--- src/rtl/cpu_pkg.sv ---
// Shared encodings for the writeback stage: ops, load sizes, FSM states, flag bits.
package cpu_pkg;

   typedef enum logic [2:0] {
      OP_NOP = 3'd0,
      OP_ALU = 3'd1,
      OP_CMP = 3'd2,
      OP_JMP = 3'd3,
      OP_LD  = 3'd4,
      OP_STR = 3'd5
   } op_e;

   typedef enum logic [1:0] {
      SZ_BYTE  = 2'd0,
      SZ_HALF  = 2'd1,
      SZ_WORD  = 2'd2,
      SZ_WORD3 = 2'd3
   } ld_size_e;

   typedef enum logic {
      ST_IDLE     = 1'b0,
      ST_WAIT_MEM = 1'b1
   } wb_state_e;

   // NZCV bit positions within the flag vector, N in the MSB
   localparam int FLAG_N = 3;
   localparam int FLAG_Z = 2;
   localparam int FLAG_C = 1;
   localparam int FLAG_V = 0;

endpackage

--- src/rtl/wb_ld_align.sv ---
// Load lane extraction and zero/sign extension of returned memory data.
module wb_ld_align
   import cpu_pkg::*;
#(
   parameter int DATA_W = 32
) (
   input  logic [DATA_W-1:0] data,
   input  logic [1:0]        size,
   input  logic              signed_ld,
   input  logic [1:0]        off,
   output logic [DATA_W-1:0] value
);

   logic [7:0]  byte_lane;
   logic [15:0] half_lane;

   // Pick the addressed lane, then extend it to the full register width
   always_comb begin
      byte_lane = data[{off, 3'b000} +: 8];
      half_lane = data[{off[1], 4'b0000} +: 16];
      value     = data;
      case (size)
         SZ_BYTE: value = {{(DATA_W-8){signed_ld & byte_lane[7]}}, byte_lane};
         SZ_HALF: value = {{(DATA_W-16){signed_ld & half_lane[15]}}, half_lane};
         default: value = data;
      endcase
   end

endmodule

--- src/rtl/wb_stage.sv ---
// Writeback stage: retires ops into the register file / CPSR, waits for load data.
//
//  state       | meaning
//  ------------+-----------------------------------------------
//  ST_IDLE     | ready for a new op; non-LD ops retire next cycle
//  ST_WAIT_MEM | LD accepted, waiting for mem_rsp_valid
module wb_stage
   import cpu_pkg::*;
#(
   parameter int DATA_W = 32,
   parameter int REG_N  = 16,
   parameter int FLAG_W = 4,
   parameter int RA_W   = $clog2(REG_N)
) (
   input  logic              clk,
   input  logic              rst,
   input  logic              in_valid,
   output logic              in_ready,
   input  logic [2:0]        in_op,
   input  logic [RA_W-1:0]   in_rd_num,
   input  logic [DATA_W-1:0] in_result,
   input  logic [FLAG_W-1:0] in_flags,
   input  logic [1:0]        in_ld_size,
   input  logic              in_ld_signed,
   input  logic [1:0]        in_ld_off,
   input  logic              mem_rsp_valid,
   input  logic [DATA_W-1:0] mem_rsp_data,
   output logic              reg_we,
   output logic [RA_W-1:0]   reg_num,
   output logic [DATA_W-1:0] reg_value,
   output logic              cpsr_we,
   output logic [FLAG_W-1:0] cpsr_flags,
   output logic              retire,
   output logic [31:0]       retire_cnt,
   output logic              rsp_err
);

   wb_state_e         state, state_nxt;
   logic [RA_W-1:0]   ld_rd;
   logic [1:0]        ld_size;
   logic              ld_signed;
   logic [1:0]        ld_off;
   logic [DATA_W-1:0] ld_value;

   logic              accept;
   logic              wr_reg, wr_cpsr, ret_now, ld_capture, err_set;
   logic [RA_W-1:0]   num_d;
   logic [DATA_W-1:0] value_d;

   assign in_ready = (state == ST_IDLE);
   assign accept   = in_valid && in_ready;

   wb_ld_align #(.DATA_W(DATA_W)) u_align (
      .data      (mem_rsp_data),
      .size      (ld_size),
      .signed_ld (ld_signed),
      .off       (ld_off),
      .value     (ld_value)
   );

   // State register
   always_ff @(posedge clk) begin
      if (rst) state <= ST_IDLE;
      else     state <= state_nxt;
   end

   // Next state and the write/retire decisions for this edge
   always_comb begin
      state_nxt  = state;
      wr_reg     = 1'b0;
      wr_cpsr    = 1'b0;
      ret_now    = 1'b0;
      ld_capture = 1'b0;
      err_set    = 1'b0;
      num_d      = in_rd_num;
      value_d    = in_result;
      case (state)
         ST_IDLE: begin
            err_set = mem_rsp_valid;
            if (accept) begin
               case (in_op)
                  OP_ALU: begin wr_reg = 1'b1; wr_cpsr = 1'b1; ret_now = 1'b1; end
                  OP_JMP: begin wr_reg = 1'b1; ret_now = 1'b1; end
                  OP_CMP: begin wr_cpsr = 1'b1; ret_now = 1'b1; end
                  OP_STR: ret_now = 1'b1;
                  OP_LD: begin
                     ld_capture = 1'b1;
                     state_nxt  = ST_WAIT_MEM;
                  end
                  default: ;
               endcase
            end
         end
         ST_WAIT_MEM: begin
            num_d   = ld_rd;
            value_d = ld_value;
            if (mem_rsp_valid) begin
               wr_reg    = 1'b1;
               ret_now   = 1'b1;
               state_nxt = ST_IDLE;
            end
         end
         default: state_nxt = ST_IDLE;
      endcase
   end

   // Output registers, load context capture and retire bookkeeping
   always_ff @(posedge clk) begin
      if (rst) begin
         reg_we     <= 1'b0;
         reg_num    <= '0;
         reg_value  <= '0;
         cpsr_we    <= 1'b0;
         cpsr_flags <= '0;
         retire     <= 1'b0;
         retire_cnt <= '0;
         rsp_err    <= 1'b0;
         ld_rd      <= '0;
         ld_size    <= '0;
         ld_signed  <= 1'b0;
         ld_off     <= '0;
      end else begin
         reg_we  <= wr_reg;
         cpsr_we <= wr_cpsr;
         retire  <= ret_now;
         if (wr_reg) begin
            reg_num   <= num_d;
            reg_value <= value_d;
         end
         if (wr_cpsr) cpsr_flags <= in_flags;
         if (ret_now) retire_cnt <= retire_cnt + 32'd1;
         if (err_set) rsp_err <= 1'b1;
         if (ld_capture) begin
            ld_rd     <= in_rd_num;
            ld_size   <= in_ld_size;
            ld_signed <= in_ld_signed;
            ld_off    <= in_ld_off;
         end
      end
   end

endmodule

--- config.mk ---
export PLATFORM = asap7
export DESIGN_NAME = wb_stage
export DESIGN_NICKNAME = d
export VERILOG_FILES = /design/src/rtl/cpu_pkg.sv /design/src/rtl/wb_ld_align.sv /design/src/rtl/wb_stage.sv
export SDC_FILE = /design/constraint.sdc
export NUM_CORES = 1
export LEC_CHECK = 0
export ABC_AREA = 1
export BUFFER_PORTS_ARGS = -buffer_cell BUFx2_ASAP7_75t_R
export CORE_MARGIN = 1
export CORE_UTILIZATION = 30
export CORNER = TC
export CTS_CLUSTER_SIZE = 28
export DETAILED_ROUTE_END_ITERATION = 16
export GPL_ROUTABILITY_DRIVEN = 0
export PLACE_DENSITY = 0.59
export SYNTH_ARGS = -nofsm -noshare
export SYNTH_HDL_FRONTEND = slang
export SYNTH_HIERARCHICAL = 1
export SYNTH_MINIMUM_KEEP_SIZE = 0
export SYNTH_SLANG_ARGS = --single-unit
--- constraint.sdc ---
# times in ps, capacitances in fF
create_clock -name clk -period 340 [get_ports clk]
set_clock_uncertainty 15 [all_clocks]
set_input_delay 17 -clock clk [delete_from_list [all_inputs] [get_ports clk]]
set_output_delay 17 -clock clk [all_outputs]
set_load 0.5 [all_outputs]
# Word-level counts from Yosys, hierarchy flattened
# Index checks and enable logic that the tools add are counted.
# word_totals
register_bits	86
input_bits	84
output_inout_bits	77
# classes
addsub	1
n_eq_ne	6
shift	2
mux	19
n_bitwise	3
n_reduce_logical	5
# ops
operator	n
$pmux W32 S2	1
$add A32 B1 Y32 const B	1
$mux W32	1
$shiftx A32 B6 Y16	1
$shiftx A32 B6 Y8	1
$mux W1	13
$eq A3 B2 Y1 const B	2
$eq A3 B3 Y1 const B	2
$pmux W1 S2	3
$mux W4	1
$reduce_or A2 Y1	2
$reduce_or A4 Y1	1
$eq A3 B1 Y1 const B	1
$and A1 B1 Y1	2
$eq A2 B1 Y1 const B	1
$logic_not A2 Y1	1
$logic_and A1 B1 Y1	1
$not A1 Y1	1

# Longest topological paths before layout
# Gate-level depths: netlist of run 1.
# logic_depth
ltp_word	5
ltp_mapped	10
depth_no_buf	9

# By module
# The synthesis of run 1 kept the hierarchy.
# modules_own_cells
module	instances	cells_each	area_per_inst_um2
wb_stage	1	603	69.794
wb_ld_align	1	149	17.788

# Least setup slack after synthesis of run 1
# Ideal clock, no wire load.
# synth_path
kind	register -> register
from	register state
to	register retire_cnt[5]
setup_ps	19.4
t_arrival_ps	272.1
required_ps	305.6
setup_slack_ps	33.4
path_stages_with_launch	9
synth_period_minus_slack_ps	306.6
path_cell_list	DFFHQNx1 > BUFx6f > NAND2x2 > NOR2x1 > AOI21x1 > NOR2x2 > INVx1 > OA21x2 > OA21x2
# synth_via
elab_chain_len	4
# synth_lines
element	line	text
from (decl)	wb_stage.sv:38	wb_state_e state, state_nxt;
from (signal assigned)	wb_stage.sv:64	else state <= state_nxt;
$not A1 Y1	--	
$logic_and A1 B1 Y1	wb_stage.sv:51	assign accept = in_valid && in_ready;
$mux W1	wb_stage.sv:80	if (accept) begin
$pmux W1 S2 (*)	wb_stage.sv:77	case (state)
to (signal assigned)	wb_stage.sv:131	if (ret_now) retire_cnt <= retire_cnt + 32'd1;
to (decl)	wb_stage.sv:34	output logic [31:0] retire_cnt,
# Every way passes the cells marked *; elsewhere a longest branch is shown, timed or not.
# A chain may end at the register's enable or synchronous reset.

# Worst setup path in the final report of run 1
# layout_path
from	register ld_off[1]
to	register reg_value[18]
# layout_via
elab_chain_len	4
# layout_lines
element	line	text
from (decl)	wb_stage.sv:42	logic [1:0] ld_off;
from (signal assigned)	wb_stage.sv:137	ld_off <= in_ld_off;
$shiftx A32 B6 Y16 / $shiftx A32 B6 Y8 (equally long branches)	wb_ld_align.sv:20, wb_ld_align.sv:19	
$and A1 B1 Y1, on equally long branches	wb_ld_align.sv:24, wb_ld_align.sv:23	
$pmux W32 S2 (*)	wb_ld_align.sv:22	case (size)
via ld_value[18]	wb_stage.sv:43	logic [DATA_W-1:0] ld_value;
$mux W32 (*)	wb_stage.sv:77	
to (signal assigned)	wb_stage.sv:128	reg_value <= value_d;
to (decl)	wb_stage.sv:30	output logic [DATA_W-1:0] reg_value,
# Mark *: on every way through the listed nets, which the timed path passes. The rest lies on a longest branch.

==> flow_results.org, run 1 <==
** Status
- The flow ran to the end, and the final reports show no timing, DRC or antenna violations.

** Synth
- By instance count, the leading cell after synthesis is INVx1_ASAP7_75t_R.
- In the synthesized netlist the async set-or-reset flop fraction comes to 0.
- The synthesized design contains 86 register bits.
- Syn_area_per_cell :: 0.116 um^2
- Summed over all instances, the cell type with the most area after synthesis is DFFHQNx1_ASAP7_75t_R.
- For this run, the number of Yosys warnings is 33.
- Counting distinct cell types in the post-synthesis netlist gives 29.
- Cell count after synthesis :: 752
- Top cells by area in the synthesized netlist :: DFFHQNx1_ASAP7_75t_R (29%), OA21x2_ASAP7_75t_R (10%), NAND2x1_ASAP7_75t_R (10%)
- Top post-synthesis cells by count :: INVx1_ASAP7_75t_R (107), NAND2x1_ASAP7_75t_R (100), OA21x2_ASAP7_75t_R (90), DFFHQNx1_ASAP7_75t_R (86), NOR2x1_ASAP7_75t_R (75)
- For this run, the register share of the synthesized area comes to 0.286.
- For this run, the leading register cell type out of synthesis is DFFHQNx1_ASAP7_75t_R.
- Share of Yosys cell area claimed by the top area cell type :: 0.286
- Summing every instance area after synthesis gives 87.6 um^2.
- Synthesis produced a netlist with a net count of 836.

** Layout
- Counting the fill cells in the layout gives 1,492.
- Once layout is complete, the cells apart from fillers number 1,147.
- Post-Route Utilization :: 0.392
- Relative to the synthesized area, the layout overhead comes to 27.5%.
- Of the cells placed in the final design, the portion with a size suffix greater than 1 is 0.504.
- At the end of the flow, the number of nets in the layout was 1,102.
- Antenna Diode Count :: 0

** Min path
- In this run the worst hold path is classified as in -> reg.
- Number of cells on the worst hold path :: 4
- Min-delay src :: in_op[0]

** Worst setup path
- Setup Crit Path Kind :: reg -> reg
- Source of the critical timing path :: ld_off[1]
- The worst register-to-register path begins at ld_off[1].
- STA classifies the critical path endpoint as a flop.
- For the worst flop-to-flop path, the logic depth is 10.
- The worst setup path is launched from a flop.
- WP data arrival :: 364 ps
- STA puts the critical path data required time at 382 ps.
- Of all nets on the critical path, the largest fanout is 24.

** Pwr
- The worst-case IR drop observed on VDD is 2320 uV.
- Sequential group share of total power :: 0.470
- Total power density per cell area :: 6040 nW/um^2
- Of the total power, the share spent switching nets is 0.300.
- Leakage :: 0.103 uW
- Power share of the clock group :: 0.293
- The share of total power dissipated in combinational logic is 0.237.
- The analysis attributes to net switching a power of 203 uW.
- The internal power of the cells totals 472 uW.
- Total power consumption of the routed design :: 675 uW

** Timing
- The number of endpoints with negative hold slack in the final report is 0.
- Ratio of final minimum period to clock period :: 0.945
- Hold timing on the final database bottoms out at a slack of 4.35 ps.
- Setup total negative slack on the finished layout was measured at 0 ps.
- Setup-failing EPs final :: 0
- Static timing analysis puts the maximum clock frequency at 3.11 GHz.
- Relative slew margins :: 0.590
- The number of max-slew violations in the final report came to 0.
- Least-Margin Pin Slew :: 131 ps
- RSZ-0062 raised after global routing :: no
- Clock period minus final worst setup slack :: 321 ps

** Drt
- DRC violation count after routing :: 0
- Routed length per instance :: 1.92 um
- Detailed routing inserted a total of 7,090 vias.
- The detailed router finished its first iteration with 105 violations.
- ANT nets after route :: 0
- Using the TritonRoute via totals, the vias-per-cell ratio works out to 6.18.
- Before antenna repair, the detailed router went through 2 iterations.
- Detailed Route WL :: 2210 um

** Global routing
- Aggregate global routing overflow :: 0
- For this run, the total global-route usage over all layers was measured as 0.0747.
- The first global-routing pass estimated 3430 um of wire.
- Largest net degree at the start of global routing :: 44
- The via count of the first global-routing pass was 6,758.

** Clock tree
- After clock tree synthesis, the clock-pin slew on the worst setup and hold paths is 30 ps.
- After clock tree synthesis, the setup repair step added 0 buffers.
- The clock drives 86 sinks.
- The clock reaches the later pin of the worst-skew pair after 69 ps.
- In this run the deepest clock path goes through 2 buffers.
- CTS placed an instance of BUFx4_ASAP7_75t_R at the clock tree root.
- The H-tree was split into 3 levels.
- Number of clock buffers inserted by TritonCTS :: 9
- CTS tree :: done

** Placed design
- Placed Cells :: 1,015
- Quantity of I/O buffers inserted on ports :: 160
- HPWL after detailed placement :: 1700 um

** Floorplanning
- Initial cell density of the core :: 0.308
- Core Rows :: 62
- The die is 19.1 um tall.
- The die is 19.1 um wide.
- During I/O placement, the number of pins put on the boundary was 161.
- Area inside the core boundary :: 285 um^2
- Die outline area :: 364 um^2

** Job
- Max Cap Violations :: 0
==> cells by family after synthesis <==
group,count (synthesis),share of synthesized area
buffers and inverters,146,0.0949
DFF,86,0.286
and+or+nand+nor,328,0.390
AOI/OAI and AO/OA,192,0.229
==> path summary, 6_finish.rpt <==
check / to / slack [ps]
setup / recovery: reg_value[18] / 19
hold / removal: cpsr_we / 4
hold reg to reg: reg_num[3] / 37
setup reg to reg: reg_value[18] / 19
==> layout make-up <==
class | instances | area, um^2 | share of cell area
inverters | 108 | 4.78 | 0.0428
repair buffers | 293 | 22.0 | 0.197
well taps | 124 | 3.62 | 0.0324
multi-input cells | 520 | 54.2 | 0.485
flip-flops and latches | 86 | 25.1 | 0.225
clock buffers | 10 | 1.12 | 0.0101
clock inverters | 6 | 0.860 | 0.00770
==> power by group through the flow <==
stage,Combinational (uW),Clock [uW],Sequential (uW)
global route,168,213,318
finish,160,198,317
floorplan,96.8,0,330
CTS,159,204,317
global placement,138,0,331
detailed placement,138,0,331
==> layer usage <==
layer	up-vias	wire length, um	global-route usage
M6	0	0	0
M7	-	0	0
M2	3757	893	0.165
M1	2902	-	-
M3	345	1040	0.148
M4	86	184	0.0274
M5	0	88	0.0238
==> what timing repair did <==
item,4_1_cts,5_1_grt
hold buffers,109,7
endpoints found under the setup margin,0,7
resized for setup,0,1
endpoints found under the hold margin,58,7
==> flip-flops by register name (all words and copies together), names as in the netlist <==
register,cells
state,1
reg_we,1
rsp_err,1
reg_value,32
cpsr_we,1
cpsr_flags,4
ld_size,2
retire_cnt,32
ld_signed,1
ld_rd,4
ld_off,2
retire,1
reg_num,4
==> per-stage QoR <==
step / setup slack [ps] / area [um^2]
after floorplan: 33.4 / 87.6
after global placement: 13.4 / 101
after detailed placement: 12.3 / 101
after CTS: 7.16 / 111
after global routing: 9.07 / 112
final: 18.6 / 112
==> worst max-delay path: stages (launching register included) <==
cell,delay [ps]
DFFHQNx1_ASAP7_75t_R,53
INVx1_ASAP7_75t_R,31
AND2x4_ASAP7_75t_R,30
NOR2x2_ASAP7_75t_R,13
NOR2x2_ASAP7_75t_R,14
OAI21x1_ASAP7_75t_R,12
BUFx10_ASAP7_75t_R,38
NAND3x1_ASAP7_75t_R,25
AO21x1_ASAP7_75t_R,23
BUFx2_ASAP7_75t_R,18
OA21x2_ASAP7_75t_R,19
==> placed cells by master (no fill, tap or decap) <==
master	instances
AND2x2_ASAP7_75t_R	69
AND2x4_ASAP7_75t_R	2
AND3x1_ASAP7_75t_R	13
AND4x1_ASAP7_75t_R	4
AO21x1_ASAP7_75t_R	45
AOI211x1_ASAP7_75t_R	1
AOI21x1_ASAP7_75t_R	22
AOI22x1_ASAP7_75t_R	8
BUFx10_ASAP7_75t_R	2
BUFx2_ASAP7_75t_R	276
BUFx3_ASAP7_75t_R	11
BUFx4_ASAP7_75t_R	9
BUFx6f_ASAP7_75t_R	5
CKINVDCx6p67_ASAP7_75t_R	1
DFFHQNx1_ASAP7_75t_R	86
INVx1_ASAP7_75t_R	104
INVx2_ASAP7_75t_R	4
INVx3_ASAP7_75t_R	1
INVx5_ASAP7_75t_R	2
INVx6_ASAP7_75t_R	2
NAND2x1_ASAP7_75t_R	100
NAND2x2_ASAP7_75t_R	14
NAND3x1_ASAP7_75t_R	10
NAND3x2_ASAP7_75t_R	13
NOR2x1_ASAP7_75t_R	75
NOR2x2_ASAP7_75t_R	8
NOR3x1_ASAP7_75t_R	8
OA211x2_ASAP7_75t_R	5
OA21x2_ASAP7_75t_R	90
OAI21x1_ASAP7_75t_R	21
OR2x2_ASAP7_75t_R	2
OR3x1_ASAP7_75t_R	9
OR4x1_ASAP7_75t_R	1
No activity file was read; power rests on OpenSTA's default activity.
==> run 2: changes to the inputs <==
--- a/config.mk
+++ b/config.mk
@@ -13,7 +13,6 @@
 export CTS_CLUSTER_SIZE = 28
 export DETAILED_ROUTE_END_ITERATION = 16
 export GPL_ROUTABILITY_DRIVEN = 0
-export PLACE_DENSITY = 0.59
 export SYNTH_ARGS = -nofsm -noshare
 export SYNTH_HDL_FRONTEND = slang
 export SYNTH_HIERARCHICAL = 1
==> run 2 against run 1 <==
  * Global-route usage hardly changed
  * Cell count is 0.78% higher
  * Register-to-register slack worse by 7 ps
  * Critical path type unchanged
  * Largest power group unchanged
==> flow_results.org, run 2 (synthesized netlist as in run 1, its figures left out) <==
** Layout
- The library cells used most frequently in the layout, excluding fill and tap cells, are BUFx2_ASAP7_75t_R (280), INVx1_ASAP7_75t_R (105), NAND2x1_ASAP7_75t_R (100).
- Post-Route Utilization :: 0.395 (+0.00297)
- The final antenna diode count came to 0 (unchanged).
- The count of fill cells added during filler insertion was 1,442 (-3.4%).
- Leading cell type in the layout, fill and taps excluded :: BUFx2_ASAP7_75t_R
- Fraction of layout cells with a size suffix above 1 :: 0.508 (+0.00335)
- Largest registers :: reg_value: 32 flops, retire_cnt: 32 flops
- Layout overhead on the synthesized area :: 28.5%
- The number of nets in the final layout came to 1,111 (+0.82%).

** Worst setup path
- The critical-path maximum fanout is 8 (-67%).
- The arrival time of data at the critical path endpoint is 372 ps (+9 ps).
- The slowest stage of the critical path belongs to the cell DFFHQNx1_ASAP7_75t_R.
- The worst setup path is captured at a flop.
- Crit-path cells :: NAND2x2 > NOR2x1 > AOI21x1 > NOR2x2 > INVx1 > OA21x2 > OA21x2
- In this design, the critical path's most frequently occurring cell is OA21x2_ASAP7_75t_R.
- Peak per-stage delay on the critical path :: 76 ps (+23 ps)
- Required @ worst endpoint :: 384 ps (about the same)
- Setup Crit Path Kind :: reg -> reg
- The combined buffer and inverter count along the critical path came to 1 (-2).
- The kind of cell with the highest combined delay along the critical path is compound AO/OA/AOI/OAI gates.
- Crit path launch type :: flop

** Drt
- DR iter-0 viols :: 77 (-27%)
- Routed length per instance :: 1.91 um (-0.69%)
- Via count :: 7,139 (+0.69%)
- Number of iterations in the first detailed-routing pass :: 4 (+2)
- Via-per-instance ratio :: 6.18 (about the same)
- Detailed Route WL :: 2210 um (about the same)
- DRC violation count after routing :: 0 (unchanged)
- The residual antenna-violating net count after detailed routing came to 0 (unchanged).

** Timing
- Relative slew margins :: 0.658 (+0.0681)
- The final worst hold slack is 1.70 ps (-2.65 ps).
- Least-Margin Pin Slew :: 110 ps (-21.8 ps)
- The smallest setup slack after layout came to 11.4 ps (-7.24 ps).
- The post-route clock period utilization is 0.967 (+0.0213).
- Clock period minus final worst setup slack :: 329 ps (+7.24 ps)
- The number of max-slew violations in the final report is 0 (unchanged).
- The number of endpoints with negative hold slack in the final report is 0 (unchanged).
- The setup violation total in the final timing report was 0 (unchanged).
- Achievable Freq :: 3.04 GHz (-2.2%)

** Status
- The run finished with clean final reports.

** Floorplanning
- Initial cell density of the core :: 0.308 (unchanged)
- DIE HEIGHT :: 19.1 um (unchanged)
- The number of I/O pins was 161 (unchanged).
- The core footprint came to 285 um^2 (unchanged).
- Die width :: 19.1 um (unchanged)
- The total die area was 364 um^2 (unchanged).
- Core Rows :: 62 (unchanged)

** Clock tree
- TritonCTS built the clock tree.
- The depth of the CTS H-tree is 3 (unchanged).
- Number of clock buffers inserted by TritonCTS :: 9 (unchanged)
- Clock sink count :: 86 (unchanged)
- Insertion delay of the later-clocked pin in the worst-skew pair :: 73 ps (+4 ps)
- The tree is rooted in a BUFx4_ASAP7_75t_R.
- The clock slew at the register clock pins of the worst setup and hold paths came to 38 ps (+7 ps).
- The maximum clock path buffer count is 2 (unchanged).

** Global routing
- The total congestion overflow after global routing is 0 (unchanged).
- The via count of the first global-routing pass is 6,844 (+1.3%).
- M2 Track Usage GR :: 0.168 (+0.00240)
- M3 track demand over resource in global routing :: 0.148 (+0.000912)
- The global-route usage over all layers is 0.0751 (+0.000403).
- Global routing usage on M4 :: 0.0279 (+0.000537)
- The wire length of the first global-routing pass came to 3470 um (+1.0%).
- In this run the most used layer during global routing was M2.
- The pin count of the biggest net entering global routing was 42 (-4.5%).

** Min path
- Class of the tightest hold or removal check :: in -> reg

** Pwr
- Maximum ir drop on the vdd rail :: 2370 uV (+2.3%)
- The power per standard cell area is 6030 nW/um^2 (-0.20%).
- The leakage power total was 0.103 uW (+0.37%).

** Placed design
- The detailed placement HPWL was 1700 um (+0.28%).
- Post-placement worst setup slack :: 9.30 ps (-2.95 ps)
- The number of I/O port buffers is 160 (unchanged).

** Job
- Max Cap Violations :: 0 (unchanged)
-- run 2: worst paths after layout --
kind | from | to | slack (ps) | cells past startpoint
min | rst | retire_cnt[30] | 2 | 4
max | state | retire_cnt[5] | 11 | 7
max reg2reg | state | retire_cnt[5] | 11 | 7
min reg2reg | reg_num[0] | reg_num[0] | 38 | 1
-- run 2: what timing repair did --
action,in CTS,in global routing
setup buffers,0,2
setup endpoints to repair,0,10
hold buffers,117,3
endpoints found under the hold margin,55,3
resized for setup,0,2
-- run 2: per-stage QoR --
step,total power [uW],std cells,cell area [um^2],setup TNS (ps)
2_1_floorplan,427,752,87.6,0
3_3_place_gp,468,1018,101,0
3_5_place_dp,468,1018,101,0
4_1_cts,683,1151,112,0
5_1_grt,701,1156,113,-0.0841
6_report,678,1156,113,0
-- run 2: cell type report --
class | count | area (um^2) | share of cell area
multi-input combinational | 520 | 54.2 | 0.482
clock buffer | 9 | 0.919 | 0.00816
clock inverter | 7 | 1.47 | 0.0131
inverter | 108 | 4.77 | 0.0424
timing repair buffer | 302 | 22.5 | 0.200
tap | 124 | 3.62 | 0.0321
sequential | 86 | 25.1 | 0.223
-- run 2: worst min-delay path, delay by kind of cell --
| kind | cells | cell delay [ps] |
|---|---|---|
| compound gates | 1 | 15 |
| buf+inv | 3 | 68 |
-- run 2: power breakdown --
part	switching (uW)	internal [uW]	leakage, uW
logic	72.6	87.5	0.0821
clock network	136	65.1	0.00224
registers	4.67	312	0.0190
-- run 2: per-layer routing --
metal | vias to the layer above | wire [um]
M1 | 2919 | -
M2 | 3768 | 886
M3 | 362 | 1050
M4 | 90 | 191
M5 | 0 | 83
M6 | 0 | 0
M7 | - | 0
==> run 3: changes to the inputs <==
--- a/config.mk
+++ b/config.mk
@@ -13,6 +13,7 @@
 export CTS_CLUSTER_SIZE = 28
 export DETAILED_ROUTE_END_ITERATION = 16
 export GPL_ROUTABILITY_DRIVEN = 0
+export SETUP_SLACK_MARGIN = 20.0
 export SYNTH_ARGS = -nofsm -noshare
 export SYNTH_HDL_FRONTEND = slang
 export SYNTH_HIERARCHICAL = 1
==> constraint.sdc (replaced) <==
# times in ps, capacitances in fF
create_clock -name clk -period 340 [get_ports clk]
set_clock_uncertainty 15 [all_clocks]
set_input_delay 17 -clock clk [delete_from_list [all_inputs] [get_ports clk]]
set_output_delay 17 -clock clk [all_outputs]
set_load 2 [all_outputs]
==> run 3 against run 2 <==
  * The flow now finishes with violations (negative hold slack)
  * Power rose by 1.1%
  * First-iteration DRC count rose by 5.2%
  * Maximum frequency is 5.8% higher
  * Highest routed layer unchanged
==> flow_results.org, run 3 (synthesized netlist as in run 1, its figures left out) <==
** Status
- Status :: complete, but fails checks
- Violations in the final reports :: negative hold slack

** Pwr
- Maximum ir drop on the vdd rail :: 2380 uV (+0.25%)
- The relative contribution of combinational cells to total power came to 0.245 (+0.009).
- The leakage power total is 0.104 uW (+0.42%).
- Switching part of the total power :: 0.320 (+0.00577)
- Internal power of the cells :: 466 uW (+0.27%)
- Total power consumption of the routed design :: 686 uW (+1.1%)
- Total power density per cell area :: 6080 nW/um^2 (+0.77%)
- Power share of the clock group :: 0.293 (-0.003)
- Sequential group share of total power :: 0.462 (-0.006)
- The net load switching power was 220 uW (+3.0%).

** Timing
- The number of max-slew violations in the final report came to 0 (unchanged).
- Ratio of final minimum period to clock period :: 0.913 (-0.0533)
- Relative slew margins :: 0.658 (about the same)
- Setup-failing EPs final :: 0 (unchanged)
- Least-Margin Pin Slew :: 110 ps (+0.0319 ps)
- Worst-case setup margin in the final layout :: 29.5 ps (+18.1 ps)
- Achievable Freq :: 3.22 GHz (+5.8%)
- The shortest period the worst path allows was 310 ps (-18.1 ps).
- The final worst hold slack was -1.52 ps (-3.22 ps).
- Total negative slack for setup checks :: 0 ps (unchanged)
- Final Hold Fails :: 1 (+1)
- RSZ-0062 raised after global routing :: yes

** Worst setup path
- WP data arrival :: 365 ps (-8 ps)
- Among all stages on the critical path, the largest delay is contributed by DFFHQNx1_ASAP7_75t_R.
- Crit-path cells :: INVx1 > NOR2x2 > NAND2x2 > NOR2x2 > OAI21x1 > BUFx6f > NAND3x2 > AO21x1 > BUFx2 > OA21x2
- Critical Path Sink Type :: flop
- Family with the most delay on the worst path :: buffers and inverters
- The required time at the worst-slack endpoint is 394 ps (+11 ps).
- Worst-path maximum fanout :: 12 (+4)
- The setup path with the least slack is of type reg -> reg.
- The highest cell delay on the worst timing path is 54 ps (-23 ps).
- Critical path's most frequent cell :: NOR2x2_ASAP7_75t_R
- STA classifies the critical path startpoint as a flop.
- Worst Path Buf+Inv :: 3 (+2)

** Min path
- Class of the tightest hold or removal check :: in -> reg

** Layout
- Largest registers :: reg_value: 32 flops, retire_cnt: 32 flops
- Antenna Diode Count :: 0 (unchanged)
- The library cell used most frequently in the layout, excluding fill and tap cells, is BUFx2_ASAP7_75t_R.
- Fraction of layout cells with a size suffix above 1 :: 0.510 (+0.00190)
- The final core utilization is 0.397 (+0.00138).
- The library cells used most frequently in the layout, excluding fill and tap cells, are BUFx2_ASAP7_75t_R (283), INVx1_ASAP7_75t_R (105), NAND2x1_ASAP7_75t_R (100).
- Nets :: 1,115 (+0.36%)
- Layout overhead on the synthesized area :: 28.9%

** Floorplanning
- The core footprint was 285 um^2 (unchanged).
- Core Rows :: 62 (unchanged)
- The total die area was 364 um^2 (unchanged).
- DIE HEIGHT :: 19.1 um (unchanged)
- The number of I/O pins was 161 (unchanged).
- The effective utilization at floorplan came to 0.308 (unchanged).
- Die width :: 19.1 um (unchanged)

** Job
- Max Cap Violations :: 0 (unchanged)

** Drt
- The mean number of vias per cell is 6.17 (-0.15%).
- Routed length per instance :: 1.91 um (-0.12%)
- Detailed Route WL :: 2210 um (+0.23%)
- The count of vias placed by the detailed router was 7,153 (+0.20%).
- Number of iterations in the first detailed-routing pass :: 3 (-1)
- DRC violation count after routing :: 0 (unchanged)
- DR iter-0 viols :: 81 (+5.2%)
- ANT nets after route :: 0 (unchanged)

** Clock tree
- The number of sinks handled by clock tree synthesis was 86 (unchanged).
- The TritonCTS buffer count came to 9 (unchanged).
- The latest clock arrival within the worst-skew pair was 73 ps (about the same).
- The depth of the CTS H-tree is 3 (unchanged).
- CTS tree :: done
- Clock Tree Buf Depth :: 2 (unchanged)
- Post-CTS clock slew at the launch and capture registers of the worst setup and hold paths :: 33 ps (-5 ps)
- CTS root buf :: BUFx4_ASAP7_75t_R

** Placed design
- HPWL after detailed placement :: 1700 um (unchanged)
- Post-placement worst setup slack :: 9.30 ps (unchanged)
- Quantity of I/O buffers inserted on ports :: 160 (unchanged)

** Global routing
- Largest net degree at the start of global routing :: 42 (unchanged)
- Number of global-route vias before repair :: 6,846 (+0.029%)
- Aggregate global routing overflow :: 0 (unchanged)
- Global-route wire length before repair :: 3470 um (unchanged)
- Overall global routing resource usage :: 0.0750 (about the same)
==> run 3: per-stage QoR <==
step	std cells	cell area, um^2
floorplan	752	87.6
global placement	1018	101
detailed placement	1018	101
CTS	1154	112
global route	1160	113
finish	1160	113
==> run 3: repair_timing <==
item                                   in CTS  in global routing
setup endpoints to repair                  11                 10
pin swaps                                   2                  0
resized for setup                           1                  3
hold buffers                              117                  6
endpoints found under the hold margin      55                  6
setup buffers                               3                  0
cloned                                      0                  0
==> run 3: worst paths after layout <==
path,cells after the start,slack [ps],end,start
hold / removal,4,-2,cpsr_we,in_op[1]
hold reg to reg,1,38,reg_num[0],reg_num[0]
setup / recovery,10,30,reg_value[17],ld_size[1]
setup reg to reg,10,30,reg_value[17],ld_size[1]
==> run 3: worst reg2reg max path, stage delays in order, from the launching register on <==
cell and delay (ps):
DFFHQNx1_ASAP7_75t_R 54, INVx1_ASAP7_75t_R 33, NOR2x2_ASAP7_75t_R 30, NAND2x2_ASAP7_75t_R 20, NOR2x2_ASAP7_75t_R 16, OAI21x1_ASAP7_75t_R 20, BUFx6f_ASAP7_75t_R 38, NAND3x2_ASAP7_75t_R 21
AO21x1_ASAP7_75t_R 22, BUFx2_ASAP7_75t_R 19, OA21x2_ASAP7_75t_R 23
==> run 3: power by group through the flow <==
stage	logic (uW)	clock network [uW]	registers, uW
after floorplan	103	0	330
after global placement	144	0	331
after detailed placement	144	0	331
after CTS	168	205	317
after global routing	176	215	318
final	168	201	317
==> run 3: layer usage <==
metal	share of wire	global-route usage	vias to the layer above	routed length (um)
M7	0	0	-	0
M6	0	0	0	0
M5	0.038	0.0217	0	84
M4	0.088	0.0283	92	194
M3	0.48	0.149	372	1060
M2	0.40	0.167	3762	880
M1	-	-	2927	-
==> run 3: layout make-up <==
cell class	count	area (um^2)
inverter	108	4.77
multi-input combinational	520	54.2
tap	124	3.62
fill	1447	172
sequential	86	25.1
clock inverter	7	1.47
timing repair buffer	306	22.9
clock buffer	9	0.919
